$ cat config.mk
export PLATFORM = ihp-sg13g2
export DESIGN_NAME = cpu_io_unit
export DESIGN_NICKNAME = d
export VERILOG_FILES = /design/src/rtl/cpu_io_unit_pkg.sv /design/src/rtl/cpu_io_unit_io_channel.sv /design/src/rtl/cpu_io_unit.sv
export SDC_FILE = /design/constraint.sdc
export NUM_CORES = 1
export LEC_CHECK = 0
export BUFFER_PORTS_ARGS = -buffer_cell sg13g2_buf_2
export CAP_MARGIN = 20
export CORE_MARGIN = 20
export CORE_UTILIZATION = 50
export CTS_CLUSTER_DIAMETER = 120
export DETAILED_ROUTE_END_ITERATION = 8
export PLACE_DENSITY_LB_ADDON = 0.1
export SLEW_MARGIN = 20
export SYNTH_ARGS = -nofsm -noshare
export SYNTH_HDL_FRONTEND = slang
export SYNTH_SLANG_ARGS = --single-unit
$ cat constraint.sdc
create_clock -name clk -period 1 [get_ports clk]
set_input_delay 0.1 -clock clk [delete_from_list [all_inputs] [get_ports clk]]
set_output_delay 0.1 -clock clk [all_outputs]
set_load 0.005 [all_outputs]
$ cat src/rtl/cpu_io_unit_pkg.sv
// Shared types and constants for the programmed-I/O unit.
// No logic of its own; defaults, reset values and the channel-select width helper.
// No flow control here; see cpu_io_unit and cpu_io_unit_io_channel.
package cpu_io_unit_pkg;

    localparam int DATA_W_DEF = 16;
    localparam int NUM_CH_DEF = 2;

    // Output side comes out of reset ready for the CPU (FGO set); interrupts masked.
    localparam logic FGO_RST = 1'b1;
    localparam logic IEN_RST = 1'b0;

    // Output-path state; the encoding is the FGO flag itself.
    typedef enum logic {
        OUT_BUSY = 1'b0,
        OUT_IDLE = 1'b1
    } out_state_e;

    // A single channel still needs a one-bit select.
    function automatic int ch_w(input int num_ch);
        return (num_ch > 1) ? $clog2(num_ch) : 1;
    endfunction

endpackage

$ cat src/rtl/cpu_io_unit_io_channel.sv
// One I/O channel: INPR/FGI input holding register and OUTR/FGO output FSM.
// Device word visible to the CPU one cycle after acceptance; OUT word offered next cycle.
// Single-entry each way: dev_in_ready = ~FGI, and OUTR is frozen while a word is pending.
module cpu_io_unit_io_channel
    import cpu_io_unit_pkg::*;
#(
    parameter int DATA_W = DATA_W_DEF
) (
    input  logic              clk,
    input  logic              rst_ni,
    input  logic [DATA_W-1:0] dev_in_dat_i,
    input  logic              dev_in_vld_i,
    input  logic              dev_out_rdy_i,
    input  logic              cpu_inp_i,
    input  logic              cpu_out_i,
    input  logic [DATA_W-1:0] cpu_out_dat_i,
    output logic [DATA_W-1:0] inpr_o,
    output logic [DATA_W-1:0] outr_o,
    output logic              fgi_o,
    output logic              fgo_o
);

    logic [DATA_W-1:0] inpr_q;
    logic [DATA_W-1:0] outr_q;
    logic              fgi_q;
    out_state_e        out_state_q;

    // Input register: the device fills it only when empty, an INP drains the flag.
    always_ff @(posedge clk or negedge rst_ni) begin
        if (!rst_ni) begin
            inpr_q <= '0;
            fgi_q  <= 1'b0;
        end else if (dev_in_vld_i && !fgi_q) begin
            inpr_q <= dev_in_dat_i;
            fgi_q  <= 1'b1;
        end else if (cpu_inp_i && fgi_q) begin
            fgi_q  <= 1'b0;
        end
    end

    // Output FSM: OUT loads OUTR only when idle; the device handshake returns it to idle.
    always_ff @(posedge clk or negedge rst_ni) begin
        if (!rst_ni) begin
            outr_q      <= '0;
            out_state_q <= out_state_e'(FGO_RST);
        end else begin
            case (out_state_q)
                OUT_IDLE: begin
                    if (cpu_out_i) begin
                        outr_q      <= cpu_out_dat_i;
                        out_state_q <= OUT_BUSY;
                    end
                end
                OUT_BUSY: begin
                    if (dev_out_rdy_i) begin
                        out_state_q <= OUT_IDLE;
                    end
                end
                default: out_state_q <= OUT_IDLE;
            endcase
        end
    end

    assign inpr_o = inpr_q;
    assign outr_o = outr_q;
    assign fgi_o  = fgi_q;
    assign fgo_o  = (out_state_q == OUT_IDLE);

endmodule

$ cat src/rtl/cpu_io_unit.sv
// Multi-channel programmed-I/O unit: per-channel INPR/OUTR, CPU select mux, IEN and irq priority.
// CPU reads are combinational; flags and irq change one cycle after the causing edge.
// Per-channel single-word buffering; devices are throttled by dev_in_ready / dev_out_valid.
module cpu_io_unit
    import cpu_io_unit_pkg::*;
#(
    parameter int DATA_W = DATA_W_DEF,
    parameter int NUM_CH = NUM_CH_DEF,
    parameter int CH_W   = ch_w(NUM_CH)
) (
    input  logic                     clk,
    input  logic                     reset,
    input  logic [NUM_CH*DATA_W-1:0] dev_in_data,
    input  logic [NUM_CH-1:0]        dev_in_valid,
    output logic [NUM_CH-1:0]        dev_in_ready,
    output logic [NUM_CH*DATA_W-1:0] dev_out_data,
    output logic [NUM_CH-1:0]        dev_out_valid,
    input  logic [NUM_CH-1:0]        dev_out_ready,
    input  logic [CH_W-1:0]          cpu_ch_sel,
    input  logic                     cpu_inp,
    input  logic                     cpu_out,
    input  logic [DATA_W-1:0]        cpu_out_data,
    output logic [DATA_W-1:0]        cpu_in_data,
    output logic                     cpu_fgi,
    output logic                     cpu_fgo,
    input  logic                     cpu_ion,
    input  logic                     cpu_iof,
    input  logic                     cpu_irq_ack,
    output logic                     irq,
    output logic [CH_W-1:0]          irq_ch
);

    logic [DATA_W-1:0] inpr [NUM_CH];
    logic [DATA_W-1:0] outr [NUM_CH];
    logic [NUM_CH-1:0] fgi;
    logic [NUM_CH-1:0] fgo;
    logic              ien_q;
    logic              ien_d;

    // An out-of-range select matches no channel, so its strobes are dropped here.
    for (genvar c = 0; c < NUM_CH; c++) begin : g_ch
        logic hit;
        assign hit = (cpu_ch_sel == CH_W'(c));

        cpu_io_unit_io_channel #(.DATA_W(DATA_W)) u_ch (
            .clk           (clk),
            .rst_ni        (reset),
            .dev_in_dat_i  (dev_in_data[c*DATA_W +: DATA_W]),
            .dev_in_vld_i  (dev_in_valid[c]),
            .dev_out_rdy_i (dev_out_ready[c]),
            .cpu_inp_i     (cpu_inp & hit),
            .cpu_out_i     (cpu_out & hit),
            .cpu_out_dat_i (cpu_out_data),
            .inpr_o        (inpr[c]),
            .outr_o        (outr[c]),
            .fgi_o         (fgi[c]),
            .fgo_o         (fgo[c])
        );

        assign dev_out_data[c*DATA_W +: DATA_W] = outr[c];
    end

    assign dev_in_ready  = ~fgi;
    assign dev_out_valid = ~fgo;

    // CPU-side read mux; reads zero when the select names no channel.
    always_comb begin
        cpu_in_data = '0;
        cpu_fgi     = 1'b0;
        cpu_fgo     = 1'b0;
        for (int c = 0; c < NUM_CH; c++) begin
            if (cpu_ch_sel == CH_W'(c)) begin
                cpu_in_data = inpr[c];
                cpu_fgi     = fgi[c];
                cpu_fgo     = fgo[c];
            end
        end
    end

    // Interrupt enable next state: any clear beats a simultaneous set.
    always_comb begin
        ien_d = (ien_q | cpu_ion) & ~cpu_iof & ~cpu_irq_ack;
    end

    // Interrupt enable register.
    always_ff @(posedge clk or negedge reset) begin
        if (!reset) begin
            ien_q <= IEN_RST;
        end else begin
            ien_q <= ien_d;
        end
    end

    // Priority encoder over registered flags only: lowest requesting channel wins.
    always_comb begin
        irq_ch = '0;
        for (int c = NUM_CH - 1; c >= 0; c--) begin
            if (fgi[c] | fgo[c]) begin
                irq_ch = CH_W'(c);
            end
        end
    end

    assign irq = ien_q & (|(fgi | fgo));

endmodule

Yosys cells after proc, flatten, opt, wreduce, memory -nomap -nowiden
Index checks and enable logic that the tools add are counted.
- bitwise gates (word level): 18
- divide/modulo/power cells: 0
- shift operators: 0
- order comparisons: 0
- multiplexer cells: 15
- multiply operators: 0
- equality and inequality tests: 0
- reduce and logical (&&, ||, !) cells: 11
- add/sub/neg operators: 0
- operators with widths (operator ; number):
    $mux 16 ; 1
    $mux 1 ; 12
    $and 1x1->1 ; 7
    $not 1->1 ; 5
    $logic_and 1x1->1 ; 4
    $not 2->2 ; 2
    $pmux 1 s2 ; 2
    $reduce_and 2->1 ; 2
    $reduce_bool 2->1 ; 2
    $or 1x1->1 ; 3
    $logic_not 1->1 ; 2
    $or 2x2->2 ; 1
    $reduce_or 2->1 ; 1
- memories: 0
- latch bits: 0
- bits in writable memories: 0
- bits in registers: 69
- ROM bits: 0
- bits of input ports: 60

Longest topological paths before layout
Gate-level depths: netlist of the first run.
- word-level depth: 5
- depth in mapped cells: 5

Hierarchy
From an unflattened synthesis of the first run, not the netlist that was laid out.
- cell total of the unflattened synthesis: 192
- area total of the unflattened synthesis: 5543.0 sq um
- modules (own cells, without submodules) (module ; instances ; cells each ; sequential area each (sq um) ; area an instance (sq um)):
    cpu_io_unit_io_channel ; 2 ; 77 ; 1665.6 ; 2458.5
    cpu_io_unit ; 1 ; 38 ; 49.0 ; 626.0

Worst setup path after synthesis of the first run
Ideal clock, no wire load.
- path kind: flip-flop to flip-flop
- start point: register g_ch[0].u_ch.out_state_q
- end point: register g_ch[0].u_ch.outr_q[1]
- setup time: 122 ps
- data arrival time: 771 ps
- clock period less this slack: 893 ps
- path slack: 107 ps
- data required time: 878 ps
- cell stages (with the launch flop): 4
- cell sequence: dfrbpq_1 > nor3_2 > buf_8 > mux2_1
- longest elaborated chain between the ends: 1
- ends and longest elaborated chain (what ; line ; RTL):
    start: declaration ; cpu_io_unit_io_channel.sv:26 ; out_state_e out_state_q;
    start signal: assignment ; cpu_io_unit_io_channel.sv:45 ; out_state_q <= out_state_e'(FGO_RST);
    $reduce_and 2->1 (no source line) ; -- ;
    end signal: assignment ; cpu_io_unit_io_channel.sv:50 ; outr_q <= cpu_out_dat_i;
    end: declaration ; cpu_io_unit_io_channel.sv:24 ; logic [DATA_W-1:0] outr_q;
Every way passes these cells.
A chain may end at the register's enable or synchronous reset.

Worst setup path in the final report of the first run
- start point: register g_ch[1].u_ch.out_state_q
- end point: output irq
- longest elaborated chain between the ends: 3
- ends and longest elaborated chain (what ; line ; RTL):
    start: declaration ; cpu_io_unit_io_channel.sv:26 ;
    start signal: assignment ; cpu_io_unit_io_channel.sv:45 ;
    $or 2x2->2 ; cpu_io_unit.sv:104 ; assign irq = ien_q & (|(fgi | fgo));
    $reduce_or 2->1 ; cpu_io_unit.sv:104 ;
    $and 1x1->1 ; cpu_io_unit.sv:104 ;
    end: declaration ; cpu_io_unit.sv:29 ; output logic irq,
Every way passes these cells.

==> results by stage, run 1 <==
Final layout:
- Once layout is complete, the utilization of the core stands at 0.7709.
- The count of antenna diodes in the layout is 0.
- After the last flow step, the layout net total stands at 448.
- The count of placed standard cells in the final layout, fillers left out is 397.
- Of the cells placed in the final design, the portion with a size suffix greater than 1 is 0.3929.
- The layout overhead on the synthesized area is 48.44%.

Placed design:
- The number of port buffers is 115.
- The last weighted congestion value of the routability-driven placer is 0.5487.
- The cell count after placement is 316.
- Detailed placement finished with a half-perimeter wire length of 8.405 mm.

Timing:
- The headroom to the max-slew limit is 0.9150.
- Timing would allow up to 987.2 MHz.
- At the pin with the least slew margin, the transition time is 0.2131 ns.
- The number of max-fanout violations in the final report is 1.
- Setup repair after global routing could not meet its margin everywhere.
- The setup total negative slack is -0.01299 ns.
- The post-route worst setup slack is -0.01299 ns.
- The setup skew after layout is 0.001955 ns.
- The number of failing hold endpoints at the final stage is 0.
- Setup violations remaining at the end of the flow were counted as 1.
- The number of max-slew violations in the final report came to 0.
- For the finished layout, the period the worst path requires is 1.013 ns.
- In the finished design, the share of the clock period the worst path needs comes to 1.013.

Worst setup path:
- The startpoint class of the critical path is a register.
- The sort of element at the end of the critical path is an output port.
- The worst setup path is of the reg2out kind.
- The flop-to-flop setup slack is 0.09 ns.
- The worst path required time is 0.90 ns.
- The origin of the worst setup path is g_ch[1].u_ch.fgo_o.
- The largest fanout on the critical path is 2.
- The endpoint of the lowest-slack register-to-register path is g_ch[1].u_ch.outr_o[5].
- The beginning of the worst register-to-register path is g_ch[1].u_ch.fgo_o.
- The worst register-to-register path has a depth of 5.
- STA puts the critical path data arrival time at 0.91 ns.

Synthesis:
- Of the post-synthesis cell area, the dominant cell type holds 0.6539.
- The cell area after technology mapping is 0.005169 sq mm.
- The mean instance size in the synthesized netlist is 28.25 sq um.
- For this run, the register share of the synthesized area comes to 0.6539.
- By area the synthesized netlist is led by dfrbpq_1 (65%), mux2_1 (26%), mux2_2 (2.7%).
- Counting every instance in the synthesized netlist gives 183.
- After synthesis the netlist holds a flip-flop and latch count of 69.
- Among all cell types in the netlist, the one instantiated most often is mux2_1.
- The count of synthesis-stage warnings from yosys is 1.
- Summed over all instances, the cell type with the most area after synthesis is dfrbpq_1.
- Counting distinct cell types in the post-synthesis netlist gives 21.
- The total nets after synthesis is 243.
- The most instantiated flip-flop cell in the synthesis netlist is dfrbpq_1.
- The commonest cells after synthesis are mux2_1 (74), dfrbpq_1 (69), mux2_2 (7).

Floorplanning:
- The standard-cell row count is 26.
- The placeable core region is 0.009954 sq mm.
- The number of top-level pins is 116.
- The design received a total of 0 well taps at floorplan.
- The vertical extent of the die is 141.7 microns.
- The die width is 141.7 microns.
- The die outline area is 0.02007 sq mm.
- The initial utilization of the core area, before any placement, comes to 0.5193.

Routing:
- The total detailed-routing wirelength is 11.69 mm.
- The violation count after the first detailed-routing iteration is 90.
- The average detailed-routed wire length per instance is 29.46 microns.
- The post-detailed-route via-to-cell ratio is 5.285.
- The DRC violations left is 0.
- Detailed routing inserted a total of 2098 vias.
- The number of iterations in the first detailed-routing pass is 4.
- The count of antenna-violating nets left after detailed routing is 0.

Clock tree:
- The longest clock path from root to sink contains 2 buffers.
- CTS built an H-tree with a depth of 4.
- The clock input transition at the sequential cells of the worst setup and hold paths is 0.03 ns.
- At the later pin of the worst-skew pair, clock insertion delay measures 0.33 ns.
- Clock tree synthesis selected as its root buffer the cell buf_4.
- TritonCTS created 17 clock buffers.
- TritonCTS built the clock tree.
- The CTS sink count is 69.

Hold path:
- The hold path startpoint is cpu_inp.
- The end of the worst hold path is g_ch[1].u_ch.fgi_o.
- The worst min-delay path class is in2reg.
- The worst hold path was traced through 3 stages.

GRT:
- In the global route stage, overall resource usage came out at 0.08106.
- The total congestion overflow is 0.
- In the global route stage, Metal3 resource usage came out at 0.1209.
- The first global-routing pass estimated 17.03 mm of wire.
- Metal2 is the most crowded layer.
- The Metal2 routing resource usage after global routing is 0.2153.
- The initial antenna violation count is 0.
- The pin count of the biggest net entering global routing is 17.
- The Metal4 capacity usage during global routing is 0.
- The via count of the first global-routing pass is 2371.

Power:
- The design draws 8.540 mW.
- Dividing total power by cell area gives a power density of 1113 mW/mm^2.
- The analysis attributes to cell leakage a power of 217.1 nW.
- The largest voltage drop on the vdd net is 8.633 mV.

Job:
- The number of maximum-capacitance violations is 0.

Outcome:
- The run finished, with violations left.
- The checks that failed: max-fanout violations, negative setup slack.
cell type report:
cell class,instances,area [sq um]
sequential,69,3386
fill,390,2281
timing repair buffer,195,2130
multi-input combinational,100,1673
clock buffer,17,391.9
clock inverter,11,59.88
inverter,5,32.66
worst max path at each step:
stage,to,slack (ns)
floorplan,g_ch[0].u_ch.outr_o[1],0.11
global placement,g_ch[1].u_ch.inpr_o[7],0.14
detailed placement,g_ch[0].u_ch.outr_o[3],0.12
CTS,irq,-0.03
global route,irq,-0.08
finish,irq,-0.01
flip-flops by register name, indices dropped and copies added, names as in the netlist:
| name | cells |
|---|---|
| ien_q | 1 |
| g_ch.u_ch.fgi_o | 2 |
| g_ch.u_ch.inpr_o | 32 |
| g_ch.u_ch.outr_o | 32 |
| g_ch.u_ch.fgo_o | 2 |
report_power, final:
part | internal (mW) | switching [mW]
clock network | 1.24 | 0.757
logic | 1.04 | 0.525
registers | 4.71 | 0.268
cell families (layout without fill, tap and decap cells):
group                  after synthesis  after routing  synth area share
flip-flops                          69             69            0.6539
buffers and inverters               14            228           0.02457
AO/OA/AOI/OAI                        4              4          0.007722
AND/OR/NAND/NOR                     15             15           0.02703
multiplexers                        81             81            0.2868
per-layer routing:
metal | up-vias | wire [microns]
Metal1 | 1119 | -
Metal3 | 14 | 5015
Metal4 | 0 | 72
Metal2 | 965 | 6606
Metal5 | - | 0
placed cells by master, fill, tap and decap left out:
| master | synthesis | final |
|---|---|---|
| dfrbpq_2 | 0 | 3 |
| and2_1 | 1 | 1 |
| buf_4 | 1 | 2 |
| nor3_1 | 2 | 1 |
| nor2b_1 | 3 | 2 |
| or2_1 | 1 | 1 |
| inv_1 | 4 | 13 |
| nand2_1 | 1 | 1 |
| nor3_2 | 1 | 2 |
| nand3_1 | 2 | 2 |
| buf_8 | 1 | 17 |
| o21ai_1 | 2 | 2 |
| nor2b_2 | 0 | 1 |
| mux2_1 | 74 | 74 |
| inv_2 | 1 | 3 |
| dfrbpq_1 | 69 | 66 |
| buf_2 | 5 | 121 |
| a21oi_1 | 1 | 1 |
| nand2b_1 | 3 | 3 |
| mux2_2 | 7 | 7 |
| a21o_1 | 1 | 1 |
| nor2_1 | 1 | 1 |
| dlygate4sd3_1 | 0 | 52 |
| buf_1 | 2 | 20 |
per-stage QoR:
| stage | setup WS [ns] | instance area [sq um] | hold slack (ns) |
|---|---|---|---|
| after global placement | 0.1397 | 6345 | 0.2198 |
| after floorplan | 0.1070 | 5169 | 0.1579 |
| final | -0.01299 | 7673 | 0.01860 |
| after detailed placement | 0.1230 | 6345 | 0.2232 |
| after CTS | -0.03352 | 7660 | 0.004982 |
| after global routing | -0.07525 | 7673 | 0.005416 |
critical path: stages (launching register included):
cell and delay [ns]:
dfrbpq_2 0.18, nor2b_2 0.12, nand3_1 0.10, and2_1 0.10, buf_2 0.07
what timing repair did:
action / CTS / global route
gates resized for setup: 4 / 3
hold buffers: 52 / 0
endpoints found under the setup margin: 2 / 3
setup buffers: 0 / 1
hold endpoints to repair: 67 / 0
pin swaps: 2 / 1
Note: power is estimated with default switching activity, not from simulation.
==> run 2: changes to the inputs <==
--- a/config.mk
+++ b/config.mk
@@ -8,10 +8,12 @@
 export BUFFER_PORTS_ARGS = -buffer_cell sg13g2_buf_2
 export CAP_MARGIN = 20
 export CORE_MARGIN = 20
-export CORE_UTILIZATION = 50
+export CORE_UTILIZATION = 53
 export CTS_CLUSTER_DIAMETER = 120
+export CTS_CLUSTER_SIZE = 7
 export DETAILED_ROUTE_END_ITERATION = 8
 export PLACE_DENSITY_LB_ADDON = 0.1
+export SETUP_SLACK_MARGIN = 0.2
 export SLEW_MARGIN = 20
 export SYNTH_ARGS = -nofsm -noshare
 export SYNTH_HDL_FRONTEND = slang
==> constraint.sdc (replaced) <==
create_clock -name clk -period 1.2 [get_ports clk]
set_input_delay 0.12 -clock clk [delete_from_list [all_inputs] [get_ports clk]]
set_output_delay 0.12 -clock clk [all_outputs]
set_load 0.005 [all_outputs]
==> run 2 against run 1 <==
The flow finishes with violations (max-fanout violations). Worst setup slack improved by 0.23 ns. Final area is 0.19% lower. Die area shrank 4.1%. Combinational power is 17% lower. Non-clock buffer count stayed put. Critical endpoint is now irq_ch. Cell count did not move. Global-route usage rose by 0.55 points. Critical path depth unchanged. Critical path type unchanged.
==> results by stage, run 2 (synthesis gave the netlist of run 1 again) <==
Floorplanning:
- The die width is 138.8 microns (-2.1%).
- The standard-cell row count came to 25 (-3.8%).
- The number of tapcells is 0 (unchanged).
- The vertical extent of the die came to 138.8 microns (-2.1%).
- The placeable core region is 0.009299 sq mm (-6.6%).
- The initial standard-cell utilization of the core came to 0.5559 (+0.03658).
- The number of top-level pins was 116 (unchanged).
- The die outline area is 0.01925 sq mm (-4.1%).

GRT:
- The most crowded layer after global routing is Metal2.
- The global-route wire length before repair is 17.62 mm (+3.5%).
- The total routing resource utilization after global routing is 0.08660 (+0.005540).
- The Metal2 routing resource usage after global routing was 0.2396 (+0.02428).
- The via count of the first global-routing pass is 2365 (-0.25%).
- The pin count of the biggest net entering global routing is 17 (unchanged).
- The initial antenna violation count came to 0 (unchanged).
- The total congestion overflow came to 0 (unchanged).
- The Metal4 capacity usage during global routing is 0 (unchanged).
- The global routing usage on Metal3 was 0.1220 (+0.001045).

Routing:
- The average detailed-routed wire length per instance is 29.91 microns (+1.5%).
- The total detailed-routing wirelength is 11.87 mm (+1.5%).
- The total number of vias was 2119 (+1.0%).
- The violation count after the first detailed-routing iteration is 92 (+2.2%).
- The post-detailed-route via-to-cell ratio was 5.338 (+1.0%).
- The DRC violations left was 0 (unchanged).
- The count of antenna-violating nets left after detailed routing came to 0 (unchanged).
- The number of iterations in the first detailed-routing pass came to 4 (unchanged).

Power:
- The largest voltage drop on the vdd net came to 8.074 mV (-6.5%).
- The standby leakage power is 183.3 nW (-16%).
- The power per unit of standard cell area is 929.5 mW/mm^2 (-16%).

Final layout:
- The layout overhead on the synthesized area is 48.16%.
- The count of antenna diodes in the layout is 0 (unchanged).
- The library cell used most frequently in the layout, excluding fill and tap cells, is buf_2.
- The proportion of layout cells with a drive suffix above 1 is 0.3879 (-0.005038).
- The final layout net count was 448 (unchanged).
- In the layout the commonest cells are buf_2 (122), mux2_1 (74), dfrbpq_1 (66).

Timing:
- Setup repair after global routing could not meet its margin everywhere.
- The setup skew after layout was 0.003613 ns (+0.001659 ns).
- The share of the clock period used by the worst path after layout is 0.8205.
- The final critical path time including I/O delays and setup is 0.9846 ns.
- The setup total negative slack is 0 ns (+0.01299 ns).
- The final worst hold slack is 0.04892 ns (+0.03032 ns).
- The maximum frequency from static timing analysis is 1016 MHz.
- The number of max-slew violations in the final report is 0 (unchanged).
- The number of failing hold endpoints at the final stage came to 0 (unchanged).
- The final number of setup-violating endpoints is 0 (-1).
- The headroom to the max-slew limit is 0.8942 (-0.02086).
- The number of max-fanout violations in the final report is 1 (unchanged).
- The transition time at the pin with the least slew margin is 0.2654 ns (+0.05231 ns).

Worst setup path:
- The data arrival time of the worst path was 0.86 ns (-0.05 ns).
- The worst path required time is 1.08 ns (+0.18 ns).
- The category of the critical setup timing path is reg2out.
- The flop-to-flop setup slack is 0.27 ns (+0.18 ns).
- The capture point of the worst path is irq_ch.
- The worst register-to-register path ends at g_ch[1].u_ch.outr_o[2].
- The worst register-to-register path begins at g_ch[1].u_ch.fgo_o.
- The largest fanout on the critical path came to 3 (+1).
- The path depth of the worst reg2reg path came to 4 (-1).
- STA classifies the critical path endpoint as an output port.
- The origin of the worst setup path is g_ch[1].u_ch.fgo_o.
- The startpoint class of the critical path is a register.

Clock tree:
- TritonCTS built the clock tree.
- The clock latency at the later pin of the worst-skew pair was 0.33 ns (about the same).
- The number of buffers created by CTS is 17 (unchanged).
- The clock input transition at the sequential cells of the worst setup and hold paths was 0.03 ns (about the same).
- The level count of the clock H-tree is 4 (unchanged).
- The largest buffer count on any clock path is 2 (unchanged).
- The CTS sink count is 69 (unchanged).
- The cell at the root of the clock tree is buf_4.

Outcome:
- The final reports fail on max-fanout violations.
- The run finished, with violations left.

Job:
- The number of maximum-capacitance violations is 0 (unchanged).

Placed design:
- The number of port buffers is 115 (unchanged).
- The last weighted congestion value of the routability-driven placer was 0.5718 (+4.2%).
- The detailed-placement wirelength estimate is 8.585 mm (+2.1%).

Hold path:
- The worst min-delay path class is in2reg.
==> run 2: final cells by class <==
| cell class | count | area, sq um |
|---|---|---|
| Clock buffer | 17 | 391.9 |
| Clock inverter | 11 | 59.88 |
| Fill cell | 301 | 1640 |
| Inverter | 5 | 30.84 |
| Multi-Input combinational cell | 100 | 1673 |
| Sequential cell | 69 | 3386 |
| Timing Repair Buffer | 195 | 2117 |
==> run 2: stage by stage <==
stage                     std cells  total power, mW  instance area [sq um]  setup WS [ns]  utilization
after floorplan                 183            4.732                   5169         0.3070            -
after global placement          315            5.323                   6310         0.2743       0.6786
after detailed placement        315            5.364                   6310         0.2492       0.6786
after CTS                       395            7.141                   7617         0.1725       0.8191
after global routing            397            7.397                   7659         0.1538       0.8236
final                           397            7.119                   7659         0.2154       0.8236
==> run 2: report_power, final <==
part | switching [mW] | internal, mW | total (mW)
Clock | 0.626 | 1.03 | 1.66
Combinational | 0.448 | 0.866 | 1.31
Sequential | 0.222 | 3.93 | 4.15
==> run 2: repair_timing <==
action,4_1_cts,5_1_grt
pin swaps,0,2
hold endpoints to repair,67,1
hold buffers,52,1
endpoints found under the setup margin,2,15
resized for setup,2,7
setup buffers,0,1
==> run 2: worst max-delay path, stage by stage, from the launching register on <==
cell and delay (ns):
dfrbpq_2 0.19, nor2b_2 0.08, buf_1 0.07, nor3_2 0.09, buf_2 0.10
==> run 2: how the worst min path moves through the flow <==
| stage | depth (start not counted) | slack, ns | end | start |
|---|---|---|---|---|
| after global placement | 2 | 0.24 | ien_q | cpu_iof |
| after detailed placement | 2 | 0.25 | ien_q | cpu_irq_ack |
| final | 3 | 0.05 | g_ch[1].u_ch.fgi_o | cpu_inp |
| after global routing | 3 | 0.02 | g_ch[1].u_ch.fgi_o | cpu_inp |
| after floorplan | 1 | 0.18 | ien_q | cpu_irq_ack |
| after CTS | 1 | 0.004 | g_ch[1].u_ch.outr_o[6] | reset |
==> run 2: routing by layer <==
layer,wire (microns),vias to the layer above
Metal5,0,-
Metal4,95,0
Metal3,4877,17
Metal2,6899,978
Metal1,-,1124
